===== config.mk =====
export PLATFORM = ihp-sg13g2
export DESIGN_NAME = hazard_scoreboard_flat
export DESIGN_NICKNAME = d
export VERILOG_FILES = /design/src/rtl/hazard_scoreboard_if.sv /design/src/rtl/hazard_scoreboard.sv /design/src/flat_wrapper.sv
export SDC_FILE = /design/constraint.sdc
export NUM_CORES = 1
export LEC_CHECK = 0
export BUFFER_PORTS_ARGS = -buffer_cell sg13g2_buf_4
export CORE_MARGIN = 22
export CORE_UTILIZATION = 40
export CTS_BUF_LIST = sg13g2_buf_4 sg13g2_buf_8
export DETAILED_ROUTE_END_ITERATION = 10
export PLACE_DENSITY = 0.76
export SLEW_MARGIN = 10
export SYNTH_ARGS = -nofsm -noshare
export SYNTH_HDL_FRONTEND = slang
export SYNTH_SLANG_ARGS = --single-unit

===== constraint.sdc =====
create_clock -name clk -period 1.2 [get_ports clk]
set_input_delay 0.12 -clock clk [delete_from_list [all_inputs] [get_ports clk]]
set_output_delay 0.12 -clock clk [all_outputs]
set_load 0.005 [all_outputs]

===== src/rtl/hazard_scoreboard_if.sv =====
// D-stage hazard interface: the decoder (master) presents the instruction
// in D, and the scoreboard (slave) answers with stall and forwarding selects.
// Handshake: there is no valid/ready pair here. d_valid qualifies every D
// field in the same cycle, and stall is the back-pressure that holds D.
// An instruction leaves D on a rising edge where d_valid=1, stall=0 and
// flush=0.
interface hazard_scoreboard_if #(
    parameter int NREG_W = 5,
    parameter int T_W    = 2
);
    logic              d_valid;
    logic [NREG_W-1:0] d_rs;
    logic [NREG_W-1:0] d_rt;
    logic [T_W-1:0]    d_tuse_rs;
    logic [T_W-1:0]    d_tuse_rt;
    logic [NREG_W-1:0] d_wa;
    logic [T_W-1:0]    d_tnew;
    logic              d_md_start;
    logic              d_is_div;
    logic              d_md_use;
    logic              flush;
    logic              stall;
    logic [1:0]        fwd_rs;
    logic [1:0]        fwd_rt;
    logic              md_busy;

    modport master (
        output d_valid, d_rs, d_rt, d_tuse_rs, d_tuse_rt, d_wa, d_tnew,
               d_md_start, d_is_div, d_md_use, flush,
        input  stall, fwd_rs, fwd_rt, md_busy
    );

    modport slave (
        input  d_valid, d_rs, d_rt, d_tuse_rs, d_tuse_rt, d_wa, d_tnew,
               d_md_start, d_is_div, d_md_use, flush,
        output stall, fwd_rs, fwd_rt, md_busy
    );
endinterface


===== src/rtl/hazard_scoreboard.sv =====
// Tnew/Tuse hazard unit for the 5-stage MIPS pipeline. It tracks the pending
// destination register in E, M and W, and derives the D-stage stall and the
// rs/rt forwarding selects from them. It also owns the mult/div busy counter.
module hazard_scoreboard #(
    parameter int NREG_W     = 5,
    parameter int T_W        = 2,
    parameter int MUL_CYCLES = 5,
    parameter int DIV_CYCLES = 10
) (
    input  logic                 clk,
    input  logic                 reset,
    hazard_scoreboard_if.slave   bus
);
    localparam int CNT_W = $clog2(DIV_CYCLES + 1);

    logic [NREG_W-1:0] e_addr, m_addr, w_addr;
    logic [T_W-1:0]    e_tnew, m_tnew, w_tnew;
    logic [CNT_W-1:0]  cnt;

    logic              rs_stall, rt_stall;
    logic [1:0]        rs_fwd, rt_fwd;
    logic              stall_int;
    logic              md_busy_int;
    logic              e_load;
    logic              md_load;

    // Returns {stall, fwd}. The youngest matching stage decides. Register 0
    // and unused sources (tuse all-ones) never create a hazard.
    function automatic logic [2:0] resolve(
        input logic [NREG_W-1:0] src,
        input logic [T_W-1:0]    tuse,
        input logic              valid,
        input logic [NREG_W-1:0] ea, ma, wa,
        input logic [T_W-1:0]    et, mt, wt
    );
        logic [2:0] r;
        r = 3'b000;
        if (valid && (src != '0) && (tuse != '1)) begin
            if (src == ea)      r = (et > tuse) ? 3'b100 : 3'b001;
            else if (src == ma) r = (mt > tuse) ? 3'b100 : 3'b010;
            else if (src == wa) r = (wt > tuse) ? 3'b100 : 3'b011;
        end
        return r;
    endfunction

    // Combinational hazard decision from the current entries and D fields.
    always_comb begin
        {rs_stall, rs_fwd} = resolve(bus.d_rs, bus.d_tuse_rs, bus.d_valid,
                                     e_addr, m_addr, w_addr,
                                     e_tnew, m_tnew, w_tnew);
        {rt_stall, rt_fwd} = resolve(bus.d_rt, bus.d_tuse_rt, bus.d_valid,
                                     e_addr, m_addr, w_addr,
                                     e_tnew, m_tnew, w_tnew);
        md_busy_int = (cnt != '0);
        stall_int   = rs_stall | rt_stall | (bus.d_valid & bus.d_md_use & md_busy_int);
        // flush wins over a stall: neither E nor the counter loads.
        e_load      = bus.d_valid & ~stall_int & ~bus.flush;
        md_load     = e_load & bus.d_md_start;
    end

    assign bus.stall   = stall_int;
    assign bus.fwd_rs  = rs_fwd;
    assign bus.fwd_rt  = rt_fwd;
    assign bus.md_busy = md_busy_int;

    // Advance E->M->W every edge. Tnew drops by one, saturating, on leaving E.
    always_ff @(posedge clk or negedge reset) begin
        if (!reset) begin
            e_addr <= '0;
            e_tnew <= '0;
            m_addr <= '0;
            m_tnew <= '0;
            w_addr <= '0;
            w_tnew <= '0;
        end else begin
            w_addr <= m_addr;
            w_tnew <= m_tnew;
            m_addr <= e_addr;
            m_tnew <= (e_tnew == '0) ? '0 : e_tnew - T_W'(1);
            if (e_load) begin
                e_addr <= bus.d_wa;
                e_tnew <= bus.d_tnew;
            end else begin
                e_addr <= '0;
                e_tnew <= '0;
            end
        end
    end

    // Mult/div busy counter: it loads on an accepted start and counts down to zero.
    always_ff @(posedge clk or negedge reset) begin
        if (!reset) begin
            cnt <= '0;
        end else if (md_load) begin
            cnt <= bus.d_is_div ? CNT_W'(DIV_CYCLES) : CNT_W'(MUL_CYCLES);
        end else if (cnt != '0) begin
            cnt <= cnt - CNT_W'(1);
        end
    end
endmodule


===== src/flat_wrapper.sv =====
// flat-port wrapper written by rule: the top's interface ports become plain ports
module hazard_scoreboard_flat 
#(
    parameter int NREG_W     = 5,
    parameter int T_W        = 2,
    parameter int MUL_CYCLES = 5,
    parameter int DIV_CYCLES = 10
)
  (clk, reset, bus_d_valid, bus_d_rs, bus_d_rt, bus_d_tuse_rs, bus_d_tuse_rt, bus_d_wa, bus_d_tnew, bus_d_md_start, bus_d_is_div, bus_d_md_use, bus_flush, bus_stall, bus_fwd_rs, bus_fwd_rt, bus_md_busy);
  hazard_scoreboard_if #(.NREG_W(NREG_W), .T_W(T_W)) bus_i ();
  input  logic clk;
  input  logic reset;
  input wire logic [$bits(bus_i.d_valid)-1:0] bus_d_valid;
  input wire logic [$bits(bus_i.d_rs)-1:0] bus_d_rs;
  input wire logic [$bits(bus_i.d_rt)-1:0] bus_d_rt;
  input wire logic [$bits(bus_i.d_tuse_rs)-1:0] bus_d_tuse_rs;
  input wire logic [$bits(bus_i.d_tuse_rt)-1:0] bus_d_tuse_rt;
  input wire logic [$bits(bus_i.d_wa)-1:0] bus_d_wa;
  input wire logic [$bits(bus_i.d_tnew)-1:0] bus_d_tnew;
  input wire logic [$bits(bus_i.d_md_start)-1:0] bus_d_md_start;
  input wire logic [$bits(bus_i.d_is_div)-1:0] bus_d_is_div;
  input wire logic [$bits(bus_i.d_md_use)-1:0] bus_d_md_use;
  input wire logic [$bits(bus_i.flush)-1:0] bus_flush;
  output wire logic [$bits(bus_i.stall)-1:0] bus_stall;
  output wire logic [$bits(bus_i.fwd_rs)-1:0] bus_fwd_rs;
  output wire logic [$bits(bus_i.fwd_rt)-1:0] bus_fwd_rt;
  output wire logic [$bits(bus_i.md_busy)-1:0] bus_md_busy;
  assign bus_i.d_valid = bus_d_valid;
  assign bus_i.d_rs = bus_d_rs;
  assign bus_i.d_rt = bus_d_rt;
  assign bus_i.d_tuse_rs = bus_d_tuse_rs;
  assign bus_i.d_tuse_rt = bus_d_tuse_rt;
  assign bus_i.d_wa = bus_d_wa;
  assign bus_i.d_tnew = bus_d_tnew;
  assign bus_i.d_md_start = bus_d_md_start;
  assign bus_i.d_is_div = bus_d_is_div;
  assign bus_i.d_md_use = bus_d_md_use;
  assign bus_i.flush = bus_flush;
  assign bus_stall = bus_i.stall;
  assign bus_fwd_rs = bus_i.fwd_rs;
  assign bus_fwd_rt = bus_i.fwd_rt;
  assign bus_md_busy = bus_i.md_busy;
  hazard_scoreboard #(.NREG_W(NREG_W), .T_W(T_W), .MUL_CYCLES(MUL_CYCLES), .DIV_CYCLES(DIV_CYCLES)) u_core (.clk(clk), .reset(reset), .bus(bus_i));
endmodule

# == Yosys cells after proc, flatten, opt, wreduce, memory -nomap -nowiden ==
# Cells that the tools add are included.
# classes
add_sub_neg,2
mul,0
div,0
n_lt_le_gt_ge,6
eq_ne,8
shift,0
muxes,20
bitwise,9
reduce_logical,9
# op_table
operator,count
2-to-1 mux 3 bit,14
equality test 5 bit,6
> comparator 2 bit,6
2-to-1 mux 4 bit,3
nonzero test 5 bit,2
AND 1 bit,5
2-to-1 mux 5 bit,1
logical AND 1 bit,4
2-to-1 mux 2 bit,2
inequality test 2 bit (second input constant),2
nonzero test 4 bit,1
subtractor 4 x 1 -> 4 bit (second input constant),1
zero test 2 bit,1
NOT 1 bit,2
OR 1 bit,2
nonzero test 2 bit,1
subtractor 2 x 1 -> 2 bit (second input constant),1
# totals
reg_bits,25
latchBits,0
mem_bits_rw,0
mem_bits_ro,0
input_bits,28
word_cells,61
n_memories,0

# == Logic depth before layout (Yosys ltp) ==
# Gate-level depths: netlist of run 1.
# logic_depth
ltp_word,13
mapped_depth,7
ltp_nobuf,7

# == Worst setup path before layout of run 1 ==
# No wires, ideal clock.
# synth_path
kind,register to register
from,reg u_core.m_addr[3]
to,reg u_core.cnt[2]
t_arrival_ps,1201
setup_slack_ps,-123
stages_incl_launch_ff,8
n_path_buf,0
period_less_slack_ps,1323
cell_sequence,dfrbpq_1 xor2_1 nor3_1 nand3_1 mux2_1 o21ai_1 nor4_2 mux2_1
# synth_between
elab_chain_cells,11
# synth_rtl
element,line,rtl
start: declaration,hazard_scoreboard.sv:16,"logic [NREG_W-1:0] e_addr, m_addr, w_addr;"
start signal: assignment,hazard_scoreboard.sv:78,m_addr <= e_addr;
equality test 5 bit,hazard_scoreboard.sv:40,else if (src == ma) r = (mt > tuse) ? 3'b100 : 3'b010;
2-to-1 mux 3 bit,hazard_scoreboard.sv:40,
2-to-1 mux 3 bit,hazard_scoreboard.sv:39,if (src == ea) r = (et > tuse) ? 3'b100 : 3'b001;
2-to-1 mux 3 bit,hazard_scoreboard.sv:38,if (valid && (src != '0) && (tuse != '1)) begin
OR 1 bit (*) (2 in a row),hazard_scoreboard.sv:55,stall_int = rs_stall | rt_stall | (bus.d_valid & bus.d_md_use & md_busy_int);
NOT 1 bit (*),hazard_scoreboard.sv:57,e_load = bus.d_valid & ~stall_int & ~bus.flush;
AND 1 bit (*) (2 in a row),hazard_scoreboard.sv:57,
AND 1 bit (*),hazard_scoreboard.sv:58,md_load = e_load & bus.d_md_start;
2-to-1 mux 4 bit or nonzero test 2 bit (tied branches),--,
end signal: assignment,hazard_scoreboard.sv:95,cnt <= bus.d_is_div ? CNT_W'(DIV_CYCLES) : CNT_W'(MUL_CYCLES);
end signal: assignment,hazard_scoreboard.sv:97,cnt <= cnt - CNT_W'(1);
end: declaration,hazard_scoreboard.sv:18,logic [CNT_W-1:0] cnt;
# Mark *: on every way between the ends. The rest lies on a longest branch, timed or not.
# A chain may end at the register's enable or synchronous reset.

# == Worst setup path in the final report of run 1 ==
# layout_path
from,reg u_core.m_addr[3]
to,out bus_stall
# layout_between
elab_chain_cells,6
# layout_rtl
element,line,rtl
equality test 5 bit,hazard_scoreboard.sv:40,
2-to-1 mux 3 bit,hazard_scoreboard.sv:40,
2-to-1 mux 3 bit,hazard_scoreboard.sv:39,
2-to-1 mux 3 bit,hazard_scoreboard.sv:38,
OR 1 bit (*) (2 in a row),hazard_scoreboard.sv:55,
end: declaration,flat_wrapper.sv:24,output wire logic [$bits(bus_i.stall)-1:0] bus_stall;
# Marks and branches as above.

==> flow_summary.yaml, run 1 <==
sta:
  tns_ns: -3.42
  slew_headroom: 0.909
  rsz0062_at_grt: "yes"
  skew_ns: 0.00443
  worst_pin_slew_ns: 0.228
  drv_fanout: 0
  fmax_ghz: 0.670
  finalCritPeriodShare: 1.24
  setup_slack_ns: -0.292
  fin_crit_ns: 1.49
  drv_slew: 0
  hold_violations: 0
  setup_violations: 16
placement:
  dpl.hpwl_um: 4480
  io_buffers: 33
  place_area_mm2: 0.00348
  gp_congestion: 0.526
finish:
  stdcell_area_mm2: 0.00372
  final-seq-area_mm2: 0.00124
  fillerInstances: 360
  diodes: 0
  multiInputGateArea_mm2: 0.00140
  drive_gt1_frac: 0.290
  final_nets: 275
  fin_util: 0.582
  area.growth.synth_to_final_pct: 42.3
worst_setup_path:
  critPathCaptureType: "output pin"
  rr_worst_depth: 10
  crit_fanout: 2
  worstSetupPathType: "reg -> out"
  cp.arrival_ns: 1.37
  reg2reg_from: "u_core.m_addr[3]"
  critPathRequiredTime_ns: 1.08
  start_kind: "flip-flop"
  ff2ff_setup_slack_ns: -0.26
  r2r_end: "u_core.e_tnew[0]"
floorplanning:
  core_area_mm2: 0.00640
  fp.dieH_um: 125
  dieArea_mm2: 0.0156
  die_w_um: 125
  num_tap_cells: 0
  rows: 21
  start_util: 0.409
  design.portCount: 34
logic_synthesis:
  syn-num-nets: 177
  yosys_warnings: 1
  synth_cell_types: 26
  postSynthCellCount: 149
  synthesis.area_mm2: 0.00262
  ys_ff_latch: 25
  ys_seq_area_frac: 0.468
  avgSynthCellArea_um2: 17.6
route:
  drt_iter0_markers: 36
  drt-total-wl_um: 5440
  ant_nets: 0
  num_vias: 1271
  drc: 0
  viasPerCell: 5.13
  wl_per_cell_um: 21.9
  drtPass1Iterations: 4
clock_tree:
  cts_hold_buf: 0
  numCtsBuffers: 5
  clock_latency_ns: 0.19
  cts_sinks: 25
  clockBufferDepth: 2
  clk_pin_slew_ns: 0.05
  htree_levels: 2
  cts_tree: "built"
  root_buffer: "buf_4"
global_route:
  antenna_found_initial: 0
  grt_use_total: 0.0493
  grt_pass1_wl_um: 8570
  grt_overflow_total: 0
  grt_pass1_vias: 1395
  grt_max_degree: 9
power_and_ir_drop:
  p_leak_uw: 0.189
  pwr-share-comb: 0.237
  peakVddDrop_mv: 9.90
  pwr-share-clk: 0.158
  internal-power_uw: 1720
  power.switching_uw: 424
  pwr_density_cell_mw_per_mm2: 576
  power_uw: 2140
  pwr-share-seq: 0.604
  swShare: 0.198
flow_run:
  cap_violations: 0
hold_path:
  holdPathStages: 2
  hp-start: "bus_d_tnew[1]"
  hold_end: "u_core.e_tnew[1]"
  hold_path.class: "in -> reg"
outcome:
  status: "finished, violations left"
  violations: "setup timing"
## per-stage QoR
step,setup slack (ns),hold WS (ns),cells
6_report,-0.292,0.0809,248
5_1_grt,-0.358,0.0662,248
4_1_cts,-0.251,0.0770,247
3_5_place_dp,-0.211,0.220,233
3_3_place_gp,-0.169,0.216,233
2_1_floorplan,-0.0864,0.203,149
## what timing repair did
item,in CTS,in global routing
pin swaps,17,15
gates resized for setup,10,13
setup buffers,6,4
hold endpoints to repair,0,0
endpoints found under the setup margin,16,16
cloned,0,0
## critical path: stages (launching register included)
cell      delay (ns)
dfrbpq_2        0.19
xor2_1          0.11
nor3_2          0.11
nand3_1         0.18
mux2_1          0.20
o21ai_1         0.08
buf_2           0.10
or2_2           0.14
buf_8           0.08
## synthesized netlist by cell type, drive strengths merged
cell type   n  area (um^2)
nor2b       6         54.4
xnor2      16          232
nor2        9         65.3
nor4        4         65.3
mux2        7          127
nand4       2         21.8
and2        9         81.6
a221oi      2         29.0
nor3        7         85.3
nand3b      1         12.7
a21oi       9         81.6
or2         2         20.0
o21ai       5         45.4
a21o        1         12.7
nand3       5         45.4
a22oi       2         21.7
inv         8         43.5
and3        1         12.7
or4         1         16.3
nand2b      7         63.5
nand2       5         36.3
dfrbpq     25         1220
xor2       15          218
## metal layers
| layer | wire [um] | part of all wire | vias to the layer above | global-route usage |
|---|---|---|---|---|
| Metal1 | - | - | 725 | - |
| Metal2 | 3250 | 0.60 | 530 | 0.133 |
| Metal3 | 2090 | 0.38 | 16 | 0.0716 |
| Metal4 | 99 | 0.018 | 0 | 0 |
| Metal5 | 0 | 0 | - | 0 |
## sequential cells by signal, indices dropped and copies added (netlist names)
| name | count |
|---|---|
| u_core.w_tnew | 2 |
| u_core.e_tnew | 2 |
| u_core.e_addr | 5 |
| u_core.cnt | 4 |
| u_core.w_addr | 5 |
| u_core.m_addr | 5 |
| u_core.m_tnew | 2 |
## layout make-up
type,instances,share of cell area
timing repair buffer,91,0.255
sequential,25,0.333
clock inverter,3,0.00439
clock buffer,5,0.0195
inverter,8,0.0117
multi-input combinational,116,0.376
## power by group through the flow
stage / Sequential [uW] / Clock, uW / Combinational (uW)
after floorplan: 1310 / 0 / 242
after global placement: 1310 / 0 / 462
after detailed placement: 1310 / 0 / 476
after CTS: 1300 / 345 / 491
after global routing: 1300 / 374 / 553
final: 1300 / 339 / 509
## cells by family (layout without fill, tap and decap cells)
group	after synthesis	count (layout)	share of synthesized area
buf+inv	8	107	0.0166
xor+xnor	31	31	0.172
mux	7	7	0.0485
compound gates	19	19	0.0728
flops	25	25	0.468
simple gates	59	59	0.222
## worst max-delay path by stage
stage                           from               end  slack [ns]
CTS                 u_core.w_addr[1]         bus_stall       -0.25
global placement         bus_d_rs[0]  u_core.e_addr[4]       -0.17
detailed placement       bus_d_rs[0]  u_core.e_tnew[0]       -0.21
floorplan           u_core.m_addr[0]     u_core.cnt[2]       -0.09
finish              u_core.m_addr[3]         bus_stall       -0.29
global route        u_core.w_addr[0]         bus_stall       -0.36
## layout by cell type (no fill, tap or decap), types with 6 or more instances in the layout
cell / count
buf_1: 48
and2_1: 9
dfrbpq_2: 8
xnor2_1: 16
mux2_1: 7
nor2_1: 7
dfrbpq_1: 17
a21oi_1: 8
nand2b_1: 7
inv_1: 11
buf_2: 9
nor3_2: 6
xor2_1: 15
buf_4: 36
No activity file was read; power rests on OpenSTA's default activity.
==> run 2: changes to the inputs <==
- ABC_AREA: default -> 1
==> run 2 against run 1 <==
The run still ends with setup timing unresolved. Area after synthesis rose by 6.4%. First-iteration DRC count rose by 61%. Clock power barely moved. Clock skew fell by 0.0023 ns. Worst hold slack got worse by 0.0059 ns. Total power fell by 2.8%. Synthesized cell count rose by 30%. Sequential share of layout area rose by 2.2 points. Clock-buffer cell count did not move. Non-clock buffer count fell by 47.
==> flow_summary.yaml, run 2 <==
sta:
  drv_slew: 0
  hold_violations: 0
  worst_pin_slew_ns: 0.222
  drv_fanout: 0
  setup_slack_ns: -0.0178
  finalCritPeriodShare: 1.01
  fmax_ghz: 0.821
  slew_headroom: 0.911
  rsz0062_at_grt: "yes"
  setup_violations: 7
  tns_ns: -0.0631
  timing.hold.ws_ns: 0.0750
  fin_crit_ns: 1.22
  skew_ns: 0.00217
power_and_ir_drop:
  pwr-share-clk: 0.163
  swShare: 0.208
  power.switching_uw: 434
  pwr_density_cell_mw_per_mm2: 595
  p_leak_uw: 0.212
  peakVddDrop_mv: 5.19
  internal-power_uw: 1650
  pwr-share-seq: 0.630
  pwr-share-comb: 0.207
global_route:
  antenna_found_initial: 0
  grt_pass1_vias: 1313
  grt_pass1_wl_um: 8160
  grt_overflow_total: 0
  grt_use_total: 0.0461
  grt_max_degree: 9
placement:
  gp_congestion: 0.499
  place_area_mm2: 0.00331
  place_ws_ns: -0.0204
  dpl.hpwl_um: 4410
  io_buffers: 33
finish:
  top_regs: "u_core.e_addr (5), u_core.m_addr (5), u_core.w_addr (5)"
  area.growth.synth_to_final_pct: 25.8
  diodes: 0
  final_cell_mix: "buf_4, nand2_1, inv_1"
  layout_commonest_cell: "buf_4"
  final_nets: 272
  stdcell_area_mm2: 0.00350
  fin_util: 0.532
  fillerInstances: 388
  drive_gt1_frac: 0.318
logic_synthesis:
  syn-num-nets: 222
  synthTopCellsByArea: "dfrbpq_1, nand2_1, xnor2_1"
  synth_top_area_frac: 0.440
  yosysMostFrequentCell: "nand2_1"
  ys.flop_type: "dfrbpq_1"
  avgSynthCellArea_um2: 14.4
  synth_largest_area_cell: "dfrbpq_1"
  ys_seq_area_frac: 0.440
  synth_cell_types: 22
  synthesis.area_mm2: 0.00279
  synthTopCellsByCount: "nand2_1, dfrbpq_1, nor2_1"
  postSynthCellCount: 194
  ys_ff_latch: 25
  yosys_warnings: 1
route:
  viasPerCell: 5.46
  wl_per_cell_um: 22.4
  ant_nets: 0
  drt-total-wl_um: 5480
  drtPass1Iterations: 4
  drc: 0
  num_vias: 1338
  drt_iter0_markers: 58
clock_tree:
  cts_hold_buf: 0
  clockBufferDepth: 2
  htree_levels: 2
  cts_sinks: 25
  cts_tree: "built"
  clock_latency_ns: 0.19
  numCtsBuffers: 5
  root_buffer: "buf_4"
  clk_pin_slew_ns: 0.05
worst_setup_path:
  path_cells: "xnor2_1, nand3_1, nor3_1, nand2_2, a21oi_2, buf_4"
  cpMaxStageDelayCell: "dfrbpq_2"
  start_kind: "flip-flop"
  cp.arrival_ns: 1.10
  path_buf_inv: 1
  worstSetupPathType: "reg -> out"
  crit_family: "simple AND/OR/NAND/NOR gates"
  cpPeakStageDelay_ns: 0.21
  crit_fanout: 3
  critPathRequiredTime_ns: 1.08
  critPathCaptureType: "output pin"
floorplanning:
  fp.dieH_um: 127
  core_area_mm2: 0.00659
  rows: 21
  dieArea_mm2: 0.0162
  start_util: 0.423
  num_tap_cells: 0
  design.portCount: 34
  die_w_um: 127
outcome:
  status: "finished, violations left"
  violations: "setup timing"
flow_run:
  cap_violations: 0
hold_path:
  hold_path.class: "in -> reg"
-- run 2: cell count changes in the layout (fill, tap and decap cells not counted), moves of 6 or more --
cell / previous run / this run
mux2_1: 7 / 0
nor2_2: 2 / 8
nand2_2: 0 / 7
buf_2: 9 / 2
and2_1: 9 / 2
nor2b_1: 4 / 14
nand2_1: 5 / 27
buf_1: 48 / 9
inv_1: 11 / 21
nor2_1: 7 / 15
-- run 2: cell type report --
cell class / count / area, um^2 / area share
clock inverters: 3 / 16.3 / 0.00466
multi-input cells: 147 / 1480 / 0.423
inverters: 21 / 120 / 0.0342
flip-flops and latches: 25 / 1240 / 0.355
clock buffers: 5 / 72.6 / 0.0207
repair buffers: 44 / 572 / 0.163
-- run 2: path summary, 6_finish.rpt --
kind,slack [ns],cells past startpoint,from,to
max,-0.02,6,u_core.w_addr[0],bus_fwd_rs[0]
max reg2reg,-0.01,11,u_core.cnt[1],u_core.cnt[3]
min,0.07,2,bus_d_wa[2],u_core.e_addr[2]
max in group asynchronous,0.76,2,reset,u_core.w_addr[2]
min reg2reg,0.23,0,u_core.m_tnew[1],u_core.w_tnew[1]
min in group asynchronous,0.15,1,reset,u_core.w_tnew[1]
-- run 2: cell families (layout without fill, tap and decap cells) --
logic type / after synthesis / count (layout) / share of synthesized area
buffers and inverters: 22 / 73 / 0.0482
AOI/OAI and AO/OA: 19 / 19 / 0.0638
xor gates and xnor gates: 23 / 23 / 0.120
and+or+nand+nor: 105 / 105 / 0.328
DFF: 25 / 25 / 0.440
-- run 2: repair_timing --
action / 4_1_cts / 5_1_grt
cloned: 0 / 0
pin swaps: 10 / 8
setup buffers: 2 / 1
endpoints found under the hold margin: 0 / 0
gates resized for setup: 14 / 12
setup endpoints to repair: 15 / 16
-- run 2: through the flow --
step	std cells	power [uW]
final	245	2080
after global routing	245	2160
after CTS	244	2080
after detailed placement	234	1720
after global placement	234	1720
after floorplan	194	1560
-- run 2: power by group through the flow --
stage          clock (uW)  sequential [uW]  combinational (uW)
6_report              340             1310                 432
5_1_grt               372             1320                 472
4_1_cts               346             1310                 420
3_5_place_dp            0             1320                 404
2_1_floorplan           0             1310                 247
3_3_place_gp            0             1320                 399
-- run 2: metal layers --
metal	up-vias	wire, um	global-route usage	share of wire
Metal1	732	-	-	-
Metal2	581	2950	0.116	0.54
Metal3	25	2420	0.0739	0.44
Metal4	0	112	0	0.020
Metal5	-	0	0	0
==> run 3: changes to the inputs <==
- BUFFER_PORTS_ARGS: -buffer_cell sg13g2_buf_4 -> -buffer_cell sg13g2_buf_2
==> run 3 against run 2 <==
The run still ends with setup timing unresolved. Maximum frequency is 0.45% lower. Clock-buffer cell count stayed put. Highest routed layer unchanged. Worst hold slack worse by 0.0032 ns. Clock skew is 0.0029 ns higher. Clock power hardly changed. Global-route usage hardly changed. Non-clock buffer count is 5 higher. Total power is 0.45% lower. Critical path depth is 4 higher. Combinational power is 2% lower. Largest cell class unchanged. Cell count is 2.0% higher. Die area stayed put.
==> flow_summary.yaml, run 3 (synthesis results as in run 2) <==
outcome:
  status: "finished, violations left"
  violations: "setup timing"
clock_tree:
  clockBufferDepth: 2
  cts_sinks: 25
  clk_pin_slew_ns: 0.05
  root_buffer: "buf_4"
  clock_latency_ns: 0.19
  htree_levels: 2
  cts_tree: "built"
  numCtsBuffers: 5
  cts_hold_buf: 0
placement:
  dpl.hpwl_um: 4370
  dp.cells: 238
  io_buffers: 33
  gp_congestion: 0.497
finish:
  drive_gt1_frac: 0.348
  diodes: 0
  final_cell_mix: "buf_2, nand2_1, inv_1"
  top_regs: "u_core.e_addr (5), u_core.m_addr (5), u_core.w_addr (5)"
  layoutNonFillerInstCount: 250
  area.growth.synth_to_final_pct: 21.4
  layout_commonest_cell: "buf_2"
  final_nets: 277
worst_setup_path:
  rr_worst_depth: 10
  cpPeakStageDelay_ns: 0.21
  r2r_end: "u_core.cnt[3]"
  worstSetupPathType: "reg -> reg"
  critPathCaptureType: "flip-flop"
  endpoint: "u_core.cnt[3]"
  start_kind: "flip-flop"
  ff2ff_setup_slack_ns: -0.02
  critPathRequiredTime_ns: 1.28
  path_cells: "xor2_1, nor3_2, nand3_1, nand2_1, nor2_1, nor2_2, nand4_1, buf_1, nor2_2, nor2_1"
  reg2reg_from: "u_core.m_addr[2]"
  cp.arrival_ns: 1.30
  cpMaxStageDelayCell: "dfrbpq_1"
  crit_fanout: 3
  crit_start: "u_core.m_addr[2]"
floorplanning:
  fp.dieH_um: 127
  start_util: 0.423
  design.portCount: 34
  core_area_mm2: 0.00659
  die_w_um: 127
  rows: 21
  num_tap_cells: 0
  dieArea_mm2: 0.0162
sta:
  fin_crit_ns: 1.22
  finalCritPeriodShare: 1.02
  drv_slew: 0
  drv_fanout: 0
  skew_ns: 0.00503
  worst_pin_slew_ns: 0.208
  hold_violations: 0
  timing.hold.ws_ns: 0.0718
  fmax_ghz: 0.817
  setup_violations: 6
  setup_slack_ns: -0.0233
  slew_headroom: 0.917
  rsz0062_at_grt: "yes"
route:
  drt_iter0_markers: 49
  drt-total-wl_um: 5340
  wl_per_cell_um: 21.4
  drc: 0
  ant_nets: 0
  num_vias: 1321
  drtPass1Iterations: 4
  viasPerCell: 5.28
global_route:
  grt_pass1_vias: 1349
  grt_max_degree: 9
  antenna_found_initial: 0
  grt_pass1_wl_um: 8190
  grt_use_total: 0.0465
  grt_overflow_total: 0
power_and_ir_drop:
  peakVddDrop_mv: 5.75
  p_leak_uw: 0.215
  pwr_density_cell_mw_per_mm2: 614
  power_uw: 2070
hold_path:
  hold_path.class: "in -> reg"
flow_run:
  cap_violations: 0
[run 3: power breakdown]
| part | total [uW] | internal, uW | switching (uW) |
|---|---|---|---|
| clock | 340 | 161 | 178 |
| sequential | 1310 | 1260 | 48.5 |
| combinational | 423 | 209 | 213 |
[run 3: area by class of cell]
type / instances / area [um^2]
Clock buffer: 5 / 72.6
Clock inverter: 3 / 16.3
Inverter: 21 / 120
Timing Repair Buffer: 49 / 423
Multi-Input combinational cell: 147 / 1500
Fill cell: 398 / 3210
Sequential cell: 25 / 1250
[run 3: worst min path at each step]
stage | startpoint | end | slack, ns | depth (start not counted)
finish | bus_d_wa[3] | u_core.e_addr[3] | 0.07 | 2
global route | bus_d_tnew[0] | u_core.e_tnew[0] | 0.06 | 2
CTS | bus_d_wa[3] | u_core.e_addr[3] | 0.07 | 2
detailed placement | u_core.m_tnew[1] | u_core.w_tnew[1] | 0.22 | 0
global placement | u_core.m_tnew[1] | u_core.w_tnew[1] | 0.22 | 0
floorplan | u_core.m_tnew[0] | u_core.w_tnew[0] | 0.20 | 0
[run 3: per-layer routing]
metal / track usage / routed length (um)
Metal2: 0.117 / 2950
Metal3: 0.0744 / 2310
Metal4: 0 / 74
Metal5: 0 / 0
[run 3: critical path, delay by kind of cell, from the launching register on]
kind | cells | cell delay [ns]
xor+xnor | 1 | 0.12
buf+inv | 1 | 0.11
flops | 1 | 0.21
simple gates | 8 | 0.68
[run 3: stage by stage]
step           setup slack, ns  area [um^2]  utilization  setup TNS (ns)
2_1_floorplan            0.105         2790            -               0
3_3_place_gp           -0.0237         3160        0.479         -0.0436
3_5_place_dp           -0.0510         3160        0.479          -0.154
4_1_cts                -0.0303         3300        0.500         -0.0305
5_1_grt                 -0.146         3380        0.513           -1.51
6_report               -0.0233         3380        0.513         -0.0694
[run 3: what timing repair did]
item / CTS / global route
gates resized for setup: 15 / 19
pin swaps: 5 / 10
setup endpoints to repair: 10 / 16
setup buffers: 2 / 2
